$ cat config.mk
export PLATFORM = ihp-sg13g2
export DESIGN_NAME = exe_div
export DESIGN_NICKNAME = d
export VERILOG_FILES = /design/src/rtl/exe_div.sv
export SDC_FILE = /design/constraint.sdc
export NUM_CORES = 1
export LEC_CHECK = 0
export BUFFER_PORTS_ARGS = -buffer_cell sg13g2_buf_2
export CORE_MARGIN = 30
export CORE_UTILIZATION = 44
export CTS_CLUSTER_SIZE = 6
export DETAILED_ROUTE_END_ITERATION = 10
export SETUP_SLACK_MARGIN = 0.3
export SYNTH_ARGS = -nofsm -noshare
export SYNTH_HDL_FRONTEND = slang
export SYNTH_SLANG_ARGS = --single-unit
$ cat constraint.sdc
create_clock -name clk_i -period 5.5 [get_ports clk_i]
set_clock_uncertainty 0.2 [all_clocks]
set_input_delay 0.825 -clock clk_i [delete_from_list [all_inputs] [get_ports clk_i]]
set_output_delay 0.825 -clock clk_i [all_outputs]
set_load 0.01 [all_outputs]
$ cat src/rtl/exe_div.sv
// Iterative restoring divider for the EXE stage: one quotient bit per cycle,
// signed/unsigned, divide-by-zero shortcut, flushable via annul_i.
module exe_div #(
  parameter int ITER = 32
) (
  input  logic        clk_i,
  input  logic        rst_i,
  input  logic        start_i,
  input  logic        signed_i,
  input  logic [31:0] op1_i,
  input  logic [31:0] op2_i,
  input  logic        annul_i,
  output logic [31:0] quot_o,
  output logic [31:0] rem_o,
  output logic        ready_o,
  output logic        stall_req_o
);

  localparam int DATA_W = 32;
  localparam int CNT_W  = $clog2(ITER + 1);

  localparam logic [1:0] IDLE   = 2'd0;
  localparam logic [1:0] BYZERO = 2'd1;
  localparam logic [1:0] ON     = 2'd2;
  localparam logic [1:0] END    = 2'd3;

  localparam logic [CNT_W-1:0] LAST_CNT = CNT_W'(ITER - 1);

  function automatic logic [DATA_W-1:0] neg2c(input logic [DATA_W-1:0] v);
    logic signed [DATA_W-1:0] s;
    s = signed'(v);
    return unsigned'(-s);
  endfunction

  function automatic logic [DATA_W-1:0] magnitude(input logic [DATA_W-1:0] v,
                                                  input logic            is_signed);
    return (is_signed && v[DATA_W-1]) ? neg2c(v) : v;
  endfunction

  logic [1:0]        state_q, state_d;
  logic [CNT_W-1:0]  cnt_q, cnt_d;
  logic              quot_neg_q, quot_neg_d;
  logic              rem_neg_q, rem_neg_d;
  logic [DATA_W-1:0] op1_q, op1_d;
  logic [DATA_W-1:0] dvs_q, dvs_d;
  logic [DATA_W-1:0] dvd_q, dvd_d;
  logic [DATA_W:0]   part_q, part_d;
  logic [DATA_W-1:0] quot_q, quot_d;
  logic [DATA_W-1:0] rem_q, rem_d;

  // One restoring step: shift the next dividend bit into the partial remainder
  // and keep the subtraction only when it does not go negative. The quotient
  // bits are shifted into the freed low end of the dividend register.
  logic [DATA_W:0]   shifted;
  logic [DATA_W+1:0] diff;
  logic [DATA_W:0]   part_next;
  logic [DATA_W-1:0] dvd_next;

  always_comb begin
    shifted = {part_q[DATA_W-1:0], dvd_q[DATA_W-1]};
    diff    = {1'b0, shifted} - {2'b00, dvs_q};
    if (!diff[DATA_W+1]) begin
      part_next = diff[DATA_W:0];
      dvd_next  = {dvd_q[DATA_W-2:0], 1'b1};
    end else begin
      part_next = shifted;
      dvd_next  = {dvd_q[DATA_W-2:0], 1'b0};
    end
  end

  always_comb begin
    state_d    = state_q;
    cnt_d      = cnt_q;
    quot_neg_d = quot_neg_q;
    rem_neg_d  = rem_neg_q;
    op1_d      = op1_q;
    dvs_d      = dvs_q;
    dvd_d      = dvd_q;
    part_d     = part_q;
    quot_d     = quot_q;
    rem_d      = rem_q;

    if (annul_i) begin
      state_d = IDLE;
      cnt_d   = '0;
      quot_d  = '0;
      rem_d   = '0;
    end else begin
      case (state_q)
        IDLE: begin
          if (start_i) begin
            state_d    = (op2_i == '0) ? BYZERO : ON;
            cnt_d      = '0;
            quot_neg_d = signed_i & (op1_i[DATA_W-1] ^ op2_i[DATA_W-1]);
            rem_neg_d  = signed_i & op1_i[DATA_W-1];
            op1_d      = op1_i;
            dvs_d      = magnitude(op2_i, signed_i);
            dvd_d      = magnitude(op1_i, signed_i);
            part_d     = '0;
          end
        end
        BYZERO: begin
          state_d = END;
          quot_d  = '1;
          rem_d   = op1_q;
        end
        ON: begin
          dvd_d  = dvd_next;
          part_d = part_next;
          if (cnt_q == LAST_CNT) begin
            state_d = END;
            cnt_d   = '0;
            quot_d  = quot_neg_q ? neg2c(dvd_next) : dvd_next;
            rem_d   = rem_neg_q ? neg2c(part_next[DATA_W-1:0]) : part_next[DATA_W-1:0];
          end else begin
            cnt_d = cnt_q + 1'b1;
          end
        end
        default: begin
          if (!start_i) begin
            state_d = IDLE;
            quot_d  = '0;
            rem_d   = '0;
          end
        end
      endcase
    end
  end

  always_ff @(posedge clk_i) begin
    if (rst_i) begin
      state_q    <= IDLE;
      cnt_q      <= '0;
      quot_neg_q <= 1'b0;
      rem_neg_q  <= 1'b0;
      op1_q      <= '0;
      dvs_q      <= '0;
      dvd_q      <= '0;
      part_q     <= '0;
      quot_q     <= '0;
      rem_q      <= '0;
    end else begin
      state_q    <= state_d;
      cnt_q      <= cnt_d;
      quot_neg_q <= quot_neg_d;
      rem_neg_q  <= rem_neg_d;
      op1_q      <= op1_d;
      dvs_q      <= dvs_d;
      dvd_q      <= dvd_d;
      part_q     <= part_d;
      quot_q     <= quot_d;
      rem_q      <= rem_d;
    end
  end

  // Results are only visible in END; stall drops in that same cycle so the
  // instruction advances exactly when ready_o rises.
  assign ready_o     = (state_q == END);
  assign quot_o      = ready_o ? quot_q : '0;
  assign rem_o       = ready_o ? rem_q : '0;
  assign stall_req_o = start_i & ~annul_i & ~rst_i & (state_q != END);

endmodule

==> results by group, run 1 <==
Status
  • Status: completed

Routing
  • First-pass DRT Iterations: 5
  • Initial DRC Count: 1,012
  • WL final: 71,100 um
  • Drt via density: ~6.2
  • Per-cell routed wire length: 27.9 um
  • DR DRC count: 0
  • Final ANT Viol Nets: 0
  • Total number of vias: about 16k

GRT
  • GRT Metal4 Usage: 0.00461
  • GRT Total Usage: 0.0890
  • First-pass GRT wire length: 108,000 um
  • Most Crowded Layer GR: Metal2
  • Largest net degree at the start of global routing: 9
  • Metal2 GRT Util: 0.211
  • Metal3 GRT Util: 0.147
  • Initial antenna violation count: 0
  • Grt total ovfl: 0
  • Vias in the first global route: 15.9k

Die
  • Tap cells: 0
  • Die footprint: 102,000 sq um
  • CORE AREA: 66,400 sq um
  • Row cnt: 68
  • Die Wd: 319 um
  • I/O pin count: ~140
  • Die Y: roughly 320 um
  • Starting Density: 0.444

Critical path
  • Slowest library cell on the worst path: nand4_1
  • WP data required: 5.49 ns
  • Critical Path Sink Type: flop
  • Critical R2R Capture: rem_q[31]
  • CP Class: flop to flop
  • Worst path most repeated cell: buf_1
  • Worst Path Arrival: 4.39 ns
  • Critical path buffers and inverters: 4
  • R2r setup slk: between 1 and 1.5 ns
  • Slowest stage delay, CP: 0.41 ns
  • CP Cell Sequence: buf_1, nand2b_2, a21o_2, a221oi_1, and3_1, o21ai_1, a22oi_1, o21ai_1, nand2_1, buf_1, buf_1, buf_1, nand3b_1, mux2_1, a221oi_1, nand4_1, or4_1, a221oi_1, or3_1
  • CP Launch Type: flop
  • Kind of cell adding the most delay to the critical path: simple AND/OR/NAND/NOR gates
  • Reg2reg start: dvs_q[1]
  • R2R depth: 19
  • CP Max Fanout: 8

Logic synthesis
  • Avg Cell Area, Syn: 12.8 sq um
  • Post-synthesis simple-gate area fraction: 0.298
  • Synth Cell Area: ~30,000 sq um
  • Largest family of logic cells by synthesized area: simple AND/OR/NAND/NOR gates
  • Mux contribution to synthesized area: 0.00554
  • #FFs+latches synth: 202
  • Compound-Gate Fraction of Synth Area: 0.177
  • Register area share after synthesis: 0.336
  • Ys Warns: 1
  • Post-Syn Instances: ~2.3k
  • Synth unique cells: 37
  • Share of the synthesized netlist area taken by xor and xnor gates: 0.0774

Clocking
  • CTS sink cnt: 202
  • Worst-path clk slew: roughly 0.030 ns
  • Post-CTS Setup Bufs: 0
  • Hold buffers post-CTS: 0
  • CTS Buf Count: 43
  • CTS tree: done
  • Post-cts resize count: 0
  • Worst-Skew Late Latency: approximately 0.32 ns
  • CTS H-tree depth: 3
  • Clock buffer depth: 3
  • Root Buffer: buf_8

Final layout
  • Antenna diode instance count: 0
  • Layout net count: 2,614
  • Area Growth Syn to Fin: 11.6%
  • Ratio of cells with drive above 1 in the final layout: 0.0804
  • Fill count: 3,990

Power
  • LEAKAGE: 2230 nW
  • Clk pwr share: 0.401
  • Switch Pwr: 862 uW
  • PD cells: 129 nW/um^2
  • Sequential power share: 0.492
  • Sw Ratio: 0.203
  • Internal power: about 3.4 mW
  • Comb pwr share: 0.107
  • Peak VDD IR: 3.98 mV
  • Power, Total: approximately 4.3 mW

Placement
  • I/O Buffers: 134
  • Routability Congestion: 0.538
  • DP Wirelength: 58,000 um

STA
  • Actual slew at the worst max-slew pin: 0.596 ns
  • Hold WS: 0.0811 ns
  • Max Slew Vio Count: 0
  • Fmax: 227 MHz
  • Fin Setup TNS: 0 ns
  • Tmin final: 4.40 ns
  • Final setup vio count: 0
  • Final period utilization: 0.799
  • Final Hold Vio Count: 0
  • Worst rel slew slack: 0.762
  • RSZ-0062 raised after global routing: false
  • Max-fanout violation count: 0

Hold path
  • Worst Hold Endpoint: cnt_q[5]
  • Worst Hold Depth: 2
  • Hold Path Origin: cnt_q[5]
  • Hold Crit Class: flop to flop

Flow run
  • MaxCap Viol Count: 0
per-stage QoR:
| step | util | worst slack (ns) | area [sq um] | cells |
|---|---|---|---|---|
| after floorplan | - | 2.08 | 30900 | 2497 |
| after global placement | 0.465 | 1.33 | 30900 | 2500 |
| after detailed placement | 0.465 | 1.20 | 30900 | 2500 |
| after CTS | 0.495 | 1.17 | 32900 | 2550 |
| after global routing | 0.495 | 0.816 | 32900 | 2550 |
| final | 0.495 | 1.10 | 32900 | 2550 |
cells by family (layout without fill, tap and decap cells):
logic type / Yosys count / after routing
XOR/XNOR: 157 / 157
AO/OA/AOI/OAI: 503 / 503
flip-flops: 202 / 202
other: 1 / 202
AND/OR/NAND/NOR: 1014 / 1014
multiplexers: 9 / 9
buffers and inverters: 410 / 463
final cells by class:
cell class,instances,area (sq um),share of cell area
clock inverter,1,7.26,0.000221
inverter,100,544,0.0165
tie,202,1470,0.0446
timing repair buffer,313,2510,0.0765
multi-input combinational,1683,16400,0.500
sequential,202,9900,0.301
clock buffer,49,2030,0.0616
power groups by stage:
stage / logic [mW] / registers (mW) / clock network, mW
after floorplan: 0.375 / 2.08 / 0
after global placement: 0.437 / 2.11 / 0
after detailed placement: 0.444 / 2.11 / 0
after CTS: 0.446 / 2.09 / 1.71
after global routing: 0.502 / 2.10 / 1.77
final: 0.453 / 2.09 / 1.71
state kept, by name, indices dropped and copies added, names as in the netlist:
name and flops:
dvd_q 32, dvs_q 32, op1_q 32, part_q 32, quot_q 32, rem_q 32
cnt_q 6, state_q 2, quot_neg_q 1, rem_neg_q 1
per-layer routing:
layer / vias up / wire length (um)
Metal5: - / 35
Metal4: 8 / 3280
Metal3: 479 / 32400
Metal2: 7264 / 35400
Metal1: 8139 / -
layout by cell type, fill, tap and decap left out, types with 2 or more instances in the layout:
cell type / n
a22oi_1: 56
nor2_1: 268
nand2_2: 2
nand3_1: 48
buf_2: 134
and4_1: 10
xnor2_1: 126
nor3_1: 83
dfrbpq_1: 202
a21oi_1: 182
nand2b_1: 55
and3_1: 14
buf_1: 179
nor2b_1: 32
nand4_1: 22
or3_1: 13
nand2_1: 276
and2_1: 89
a21o_1: 21
inv_1: 100
or2_1: 31
a221oi_1: 88
nor4_1: 29
xor2_1: 31
nor4_2: 12
mux2_1: 9
nor3_2: 3
buf_16: 40
tiehi: 202
nand3b_1: 6
or4_1: 18
o21ai_1: 155
buf_8: 9
synth_stat cells, drive strengths merged:
cell type / count / area (sq um)
nand4: 22 / 240
nor4: 41 / 577
nand3b: 6 / 76.2
a21oi: 182 / 1650
o21ai: 155 / 1410
nor3: 86 / 802
or2: 31 / 281
nand2: 278 / 2020
xor2: 31 / 450
and2: 89 / 807
and3: 15 / 191
buf: 310 / 2580
nor2: 268 / 1950
mux2: 9 / 163
dfrbpq: 202 / 9900
a22oi: 56 / 608
and4: 10 / 145
tiehi: 1 / 7.26
or4: 18 / 261
nand2b: 56 / 513
inv: 100 / 544
a21o: 22 / 281
xnor2: 126 / 1830
a221oi: 88 / 1280
nor2b: 33 / 303
or3: 13 / 165
nand3: 48 / 435
worst register-to-register path, stage delays in order (launching register included):
cell and delay (ns):
dfrbpq_1 0.18, buf_1 0.13, nand2b_2 0.16, a21o_2 0.16
a221oi_1 0.24, and3_1 0.22, o21ai_1 0.18, a22oi_1 0.15
o21ai_1 0.28, nand2_1 0.26, buf_1 0.19, buf_1 0.21
buf_1 0.22, nand3b_1 0.12, mux2_1 0.13, a221oi_1 0.34
nand4_1 0.41, or4_1 0.24, a221oi_1 0.13, or3_1 0.12
how the worst max path moves through the flow:
stage                     startpoint         end  slack (ns)  cells past startpoint
after floorplan             op2_i[0]  state_q[0]        2.08                     18
after CTS                   dvs_q[1]   rem_q[31]        1.17                     19
final                       dvs_q[1]   rem_q[31]        1.10                     19
after global placement      op2_i[0]  state_q[0]        1.33                     16
after global routing        dvs_q[1]   rem_q[31]        0.82                     19
after detailed placement    dvs_q[1]   rem_q[31]        1.20                     19
No activity file was read; power rests on OpenSTA's default activity.
==> inputs of run 2 (changes only) <==
Settings changed: ABC_AREA set to 1.
Clock period 5.5 ns to 4.3 ns, I/O delays scaled along.
==> run 2 against run 1 <==
The flow now finishes with violations (negative setup slack). Clock-buffer cell count unchanged. Largest power group unchanged. Synthesized area down 14%. Sequential share of layout area down 0.39 points. Global-route usage up 0.24 points. Maximum frequency down 5.9%. First-iteration DRC count down 4.8%. Combinational power rose to 3.2 times the previous value. Highest routed layer unchanged. Die area down 12%. Total power up 50%. Register-to-register slack worse by 1.5 ns. Clock power up 27%. Critical endpoint is now rem_q[10]. Wire length down 5.2%.
==> results by group, run 2 <==
Status
  • Status: complete, but fails checks (was completed)
  • Failing checks: negative setup slack

Critical path
  • Worst path most repeated cell: buf_1 (unchanged)
  • Critical path buffers and inverters: 36 (was 4)
  • Kind of cell adding the most delay to the critical path: buffers and inverters (was simple AND/OR/NAND/NOR gates)
  • CP Max Fanout: 2 (was 8)
  • Worst Path Arrival: 4.62 ns (was 4.39 ns)
  • Slowest library cell on the worst path: dfrbpq_2 (was nand4_1)
  • CP Launch Type: flop (unchanged)
  • Slowest stage delay, CP: 0.19 ns (was 0.41 ns)
  • WP data required: 4.25 ns (was 5.49 ns)
  • Critical Path Sink Type: flop (unchanged)
  • CP Class: flop to flop (unchanged)

Logic synthesis
  • Post-Syn Instances: 1,958 (was 2,296)
  • Commonest cells post-synth: a21oi_1, nor2_1, inv_1, o21ai_1 (was nand2_1, nor2_1, buf_1, dfrbpq_1, a21oi_1)
  • Synth Cell Area: 25,200 sq um (was 29,500 sq um)
  • Top-count cell post-synth: a21oi_1 (was nand2_1)
  • Share of the synthesized netlist area taken by xor and xnor gates: 0.0472 (was 0.0774)
  • Most used DFF post-synth: dfrbpq_1 (unchanged)
  • Share of the synthesized area in the top cell type: 0.393 (was 0.336)
  • Register area share after synthesis: 0.393 (was 0.336)
  • Largest family of logic cells by synthesized area: simple AND/OR/NAND/NOR gates (unchanged)
  • Mux contribution to synthesized area: 0 (was 0.00554)
  • Ranking of synthesized cells by area: dfrbpq_1, a21oi_1, o21ai_1, nor2_1, nand2_1 (was dfrbpq_1, nand2_1, nor2_1, xnor2_1, buf_1)
  • Ys Warns: 1 (unchanged)
  • Synth unique cells: 34 (was 37)
  • #FFs+latches synth: 202 (unchanged)
  • Avg Cell Area, Syn: 12.9 sq um (was 12.8 sq um)
  • Post-synthesis simple-gate area fraction: 0.251 (was 0.298)
  • Compound-Gate Fraction of Synth Area: 0.203 (was 0.177)
  • Synth area leader: dfrbpq_1 (unchanged)

GRT
  • Initial antenna violation count: 0 (unchanged)
  • First-pass GRT wire length: 97,500 um (was 108,000 um)
  • Grt total ovfl: 0 (unchanged)
  • Vias in the first global route: 14.6k (was 15.9k)
  • GRT Total Usage: 0.0914 (was 0.0890)
  • Largest net degree at the start of global routing: 9 (unchanged)

Die
  • Die Y: 299 um (was 319 um)
  • Die footprint: 89,600 sq um (was 102,000 sq um)
  • Row cnt: 63 (was 68)
  • Die Wd: 299 um (was 319 um)
  • I/O pin count: 135 (unchanged)
  • Tap cells: 0 (unchanged)
  • Starting Density: 0.443 (was 0.444)
  • CORE AREA: 56,900 sq um (was 66,400 sq um)

Routing
  • Initial DRC Count: 963 (was 1,012)
  • DR DRC count: 0 (unchanged)
  • Total number of vias: 15.8k (was 15.9k)
  • Per-cell routed wire length: 24.5 um (was 27.9 um)
  • Drt via density: 5.75 (was 6.23)
  • First-pass DRT Iterations: 5 (unchanged)
  • Final ANT Viol Nets: 0 (unchanged)
  • WL final: 67,300 um (was 71,100 um)

Power
  • PD cells: 191 nW/um^2 (was 129 nW/um^2)
  • LEAKAGE: 1650 nW (was 2230 nW)
  • Peak VDD IR: 3.15 mV (was 3.98 mV)

Clocking
  • Worst-Skew Late Latency: 0.31 ns (was 0.32 ns)
  • Root Buffer: buf_8 (unchanged)
  • CTS H-tree depth: 3 (unchanged)
  • Hold buffers post-CTS: 0 (unchanged)
  • CTS Buf Count: 43 (unchanged)
  • CTS sink cnt: 202 (unchanged)
  • Worst-path clk slew: 0.02 ns (was 0.03 ns)
  • CTS tree: done (unchanged)
  • Clock buffer depth: 3 (unchanged)

Final layout
  • Cell Count, Final, Fillers Out: 2,745 (was 2,550)
  • Commonest cells after routing, fill and taps aside: buf_1, a21oi_1, nor2_1, inv_1, o21ai_1 (was nand2_1, nor2_1, dfrbpq_1, tiehi, a21oi_1)
  • Area Growth Syn to Fin: 32.3% (was 11.6%)
  • Layout net count: 2,809 (was 2,614)
  • Ratio of cells with drive above 1 in the final layout: 0.148 (was 0.0804)
  • Fill count: 3,158 (was 3,990)
  • Most common cell after layout, fill and taps aside: buf_1 (was nand2_1)
  • Antenna diode instance count: 0 (unchanged)

Flow run
  • MaxCap Viol Count: 0 (unchanged)

STA
  • Final period utilization: 1.09 (was 0.799)
  • Final setup vio count: 23 (was 0)
  • Max-fanout violation count: 0 (unchanged)
  • Final Hold Vio Count: 0 (unchanged)
  • Actual slew at the worst max-slew pin: 0.657 ns (was 0.596 ns)
  • Fmax: 214 MHz (was 227 MHz)
  • Max Slew Vio Count: 0 (unchanged)
  • Fin worst setup slack: -0.372 ns (was 1.10 ns)
  • Fin Setup TNS: -3.73 ns (was 0 ns)
  • RSZ-0062 raised after global routing: true (was false)
  • Worst rel slew slack: 0.738 (was 0.762)
  • Tmin final: 4.67 ns (was 4.40 ns)

Placement
  • DP Wirelength: 47,400 um (was 58,000 um)
  • Pre-CTS WS: 0.0383 ns (was 1.20 ns)
  • Routability Congestion: 0.512 (was 0.538)
  • I/O Buffers: 134 (unchanged)
  • Dpl cells: 2,337 (was 2,500)

Hold path
  • Hold Crit Class: flop to flop (unchanged)
## run 2: cell families after synthesis
logic type	count (synthesis)
buf+inv	380
compound gates	535
simple gates	758
other cells	1
xor+xnor	82
flops	202
## run 2: through the flow
step | total power [mW] | hold slack, ns | utilization | cell area, sq um
global route | 6.60 | 0.0881 | 0.586 | 33300
detailed placement | 3.67 | 0.0776 | 0.491 | 27900
finish | 6.37 | 0.0777 | 0.586 | 33300
CTS | 6.09 | 0.0841 | 0.559 | 31800
global placement | 3.65 | 0.0693 | 0.491 | 27900
floorplan | 3.45 | 0.0569 | - | 26700
## run 2: final timing paths
path,startpoint,end,slack [ns],depth (start not counted)
hold / removal,cnt_q[5],cnt_q[5],0.08,1
setup reg to reg,dvs_q[1],rem_q[10],-0.37,53
hold reg to reg,cnt_q[5],cnt_q[5],0.08,1
setup / recovery,dvs_q[1],rem_q[10],-0.37,53
## run 2: routing by layer
| metal | track usage | up-vias | wire [um] |
|---|---|---|---|
| Metal1 | - | 7925 | - |
| Metal2 | 0.233 | 7096 | 35000 |
| Metal3 | 0.136 | 754 | 26900 |
| Metal4 | 0.00717 | 4 | 5410 |
| Metal5 | 0 | - | 26 |
## run 2: area by class of cell
cell class | count | area [sq um] | share of cell area
multi-input cells | 1375 | 13000 | 0.391
flip-flops and latches | 202 | 9900 | 0.297
repair buffers | 679 | 5540 | 0.166
clock buffers | 49 | 2030 | 0.0608
tie cells | 202 | 1470 | 0.0440
inverters | 237 | 1360 | 0.0408
clock inverters | 1 | 7.26 | 0.000218
## run 2: report_power, final
part	switching, mW	internal [mW]
Clock	0.674	1.50
Combinational	0.829	0.637
Sequential	0.0502	2.68
## run 2: timing repair
item / CTS / global route
endpoints found under the setup margin: 19 / 57
setup buffers: 245 / 113
gates cloned: 0 / 0
resized for setup: 13 / 149
pin swaps: 12 / 60
endpoints found under the hold margin: 0 / 0
==> inputs of run 3 (changes only) <==
Settings changed: RECOVER_POWER set to 25.
==> run 3 against run 2 <==
The run still ends with negative setup slack unresolved. Global-route usage stayed put. Worst hold slack is essentially flat. Maximum frequency about the same. Design area down 0.10%. Critical path depth is the same. Setup slack improved by 0.0028 ns. Clock power hardly changed.
==> results by group, run 3 (same netlist as run 2, synthesis figures left out) <==
Clocking
  • Clock buffer depth: 3 (unchanged)
  • CTS tree: done (unchanged)
  • CTS Buf Count: 43 (unchanged)
  • Worst-Skew Late Latency: 0.31 ns (about the same)
  • Hold buffers post-CTS: 0 (unchanged)
  • Worst-path clk slew: 0.02 ns (about the same)
  • CTS sink cnt: 202 (unchanged)
  • Root Buffer: buf_8 (unchanged)
  • CTS H-tree depth: 3 (unchanged)

Final layout
  • Area Growth Syn to Fin: 32.2% (was 32.3%)
  • Antenna diode instance count: 0 (unchanged)
  • Fill count: 3,166 (was 3,158)
  • Most common cell after layout, fill and taps aside: buf_1 (unchanged)
  • Ratio of cells with drive above 1 in the final layout: 0.141 (was 0.148)
  • Layout net count: 2,809 (unchanged)
  • Commonest cells after routing, fill and taps aside: buf_1, a21oi_1, nor2_1, inv_1, o21ai_1 (unchanged)

Critical path
  • R2r setup slk: -0.37 ns (about the same)
  • R2R depth: 53 (unchanged)
  • Slowest stage delay, CP: 0.19 ns (about the same)
  • Critical Path Sink Type: flop (unchanged)
  • Worst path most repeated cell: buf_1 (unchanged)
  • Worst Path Arrival: 4.62 ns (about the same)
  • WP data required: 4.25 ns (about the same)
  • CP Max Fanout: 2 (unchanged)
  • Slowest library cell on the worst path: dfrbpq_2 (unchanged)
  • CP Launch Type: flop (unchanged)
  • CP Class: flop to flop (unchanged)

Status
  • Status: complete, but fails checks (unchanged)
  • Failing checks: negative setup slack (unchanged)

Routing
  • Per-cell routed wire length: 24.5 um (about the same)
  • Initial DRC Count: 1,031 (was 963)
  • First-pass DRT Iterations: 5 (unchanged)
  • Final ANT Viol Nets: 0 (unchanged)
  • DR DRC count: 0 (unchanged)
  • Drt via density: 5.75 (about the same)
  • WL final: 67,300 um (about the same)
  • Total number of vias: 15.8k (about the same)

GRT
  • Initial antenna violation count: 0 (unchanged)
  • GRT Total Usage: 0.0914 (unchanged)
  • Largest net degree at the start of global routing: 9 (unchanged)
  • First-pass GRT wire length: 97,500 um (unchanged)
  • Vias in the first global route: 14.6k (unchanged)
  • Grt total ovfl: 0 (unchanged)

STA
  • Final period utilization: 1.09 (about the same)
  • Fin Setup TNS: -3.89 ns (was -3.73 ns)
  • Hold WS: 0.0776 ns (was 0.0777 ns)
  • Fin worst setup slack: -0.369 ns (was -0.372 ns)
  • Worst rel slew slack: 0.743 (was 0.738)
  • Tmin final: 4.67 ns (about the same)
  • Final setup vio count: 24 (was 23)
  • Max-fanout violation count: 0 (unchanged)
  • RSZ-0062 raised after global routing: true (unchanged)
  • Max Slew Vio Count: 0 (unchanged)
  • Actual slew at the worst max-slew pin: 0.645 ns (was 0.657 ns)
  • Final Hold Vio Count: 0 (unchanged)
  • Fmax: 214 MHz (about the same)

Power
  • Power, Total: 6.37 mW (about the same)
  • Peak VDD IR: 3.16 mV (was 3.15 mV)
  • LEAKAGE: 1650 nW (about the same)
  • PD cells: 191 nW/um^2 (about the same)

Die
  • Die Wd: 299 um (unchanged)
  • Starting Density: 0.443 (unchanged)
  • CORE AREA: 56,900 sq um (unchanged)
  • Tap cells: 0 (unchanged)
  • Die Y: 299 um (unchanged)
  • I/O pin count: 135 (unchanged)
  • Row cnt: 63 (unchanged)
  • Die footprint: 89,600 sq um (unchanged)

Placement
  • DP Wirelength: 47,400 um (unchanged)
  • I/O Buffers: 134 (unchanged)
  • Routability Congestion: 0.512 (unchanged)
  • Pre-CTS WS: 0.0383 ns (unchanged)

Hold path
  • Worst Hold Depth: 1 (unchanged)
  • Hold Crit Class: flop to flop (unchanged)

Flow run
  • MaxCap Viol Count: 0 (unchanged)
run 3: changes by cell type in the layout (fill, tap and decap cells not counted):
cell / delta
buf_1: +19
buf_2: -19
run 3: path summary, 6_finish.rpt:
check	startpoint	end
worst max register to register	dvs_q[1]	rem_q[10]
worst max-delay path	dvs_q[1]	rem_q[10]
worst min-delay path	cnt_q[5]	cnt_q[5]
worst min register to register	cnt_q[5]	cnt_q[5]
run 3: metrics by stage:
step           instances  utilization  cell area (sq um)
2_1_floorplan       2159            -              26700
3_3_place_gp        2337        0.491              27900
3_5_place_dp        2337        0.491              27900
4_1_cts             2632        0.559              31800
5_1_grt             2745        0.585              33300
6_report            2745        0.585              33300
run 3: what timing repair did:
item,4_1_cts,5_1_grt
gates resized for setup,13,149
setup buffers,245,113
setup endpoints to repair,19,57
pin swaps,12,60
run 3: layout make-up:
class / instances / area, sq um / share of cell area
clock buffer: 49 / 2030 / 0.0608
clock inverter: 1 / 7.26 / 0.000218
inverter: 237 / 1360 / 0.0408
multi-input combinational: 1375 / 13000 / 0.392
sequential: 202 / 9900 / 0.297
tie: 202 / 1470 / 0.0440
timing repair buffer: 679 / 5500 / 0.165
run 3: layer usage:
layer | GRT usage | wire, um | vias to the layer above | part of all wire
Metal1 | - | - | 7923 | -
Metal2 | 0.233 | 34800 | 7114 | 0.52
Metal3 | 0.136 | 26900 | 743 | 0.40
Metal4 | 0.00717 | 5450 | 14 | 0.081
Metal5 | 0 | 101 | - | 0.0015
run 3: where the power goes:
group          switching, mW  internal, mW
logic                  0.829         0.637
clock network          0.671          1.50
registers             0.0500          2.68
run 3: worst max-delay path: cells and delay by family (launching register included):
family | cells | cell delay (ns)
buffers and inverters | 36 | 2.58
and+or+nand+nor | 12 | 0.94
AOI/OAI and AO/OA | 4 | 0.50
DFF | 1 | 0.19
xor gates and xnor gates | 1 | 0.10
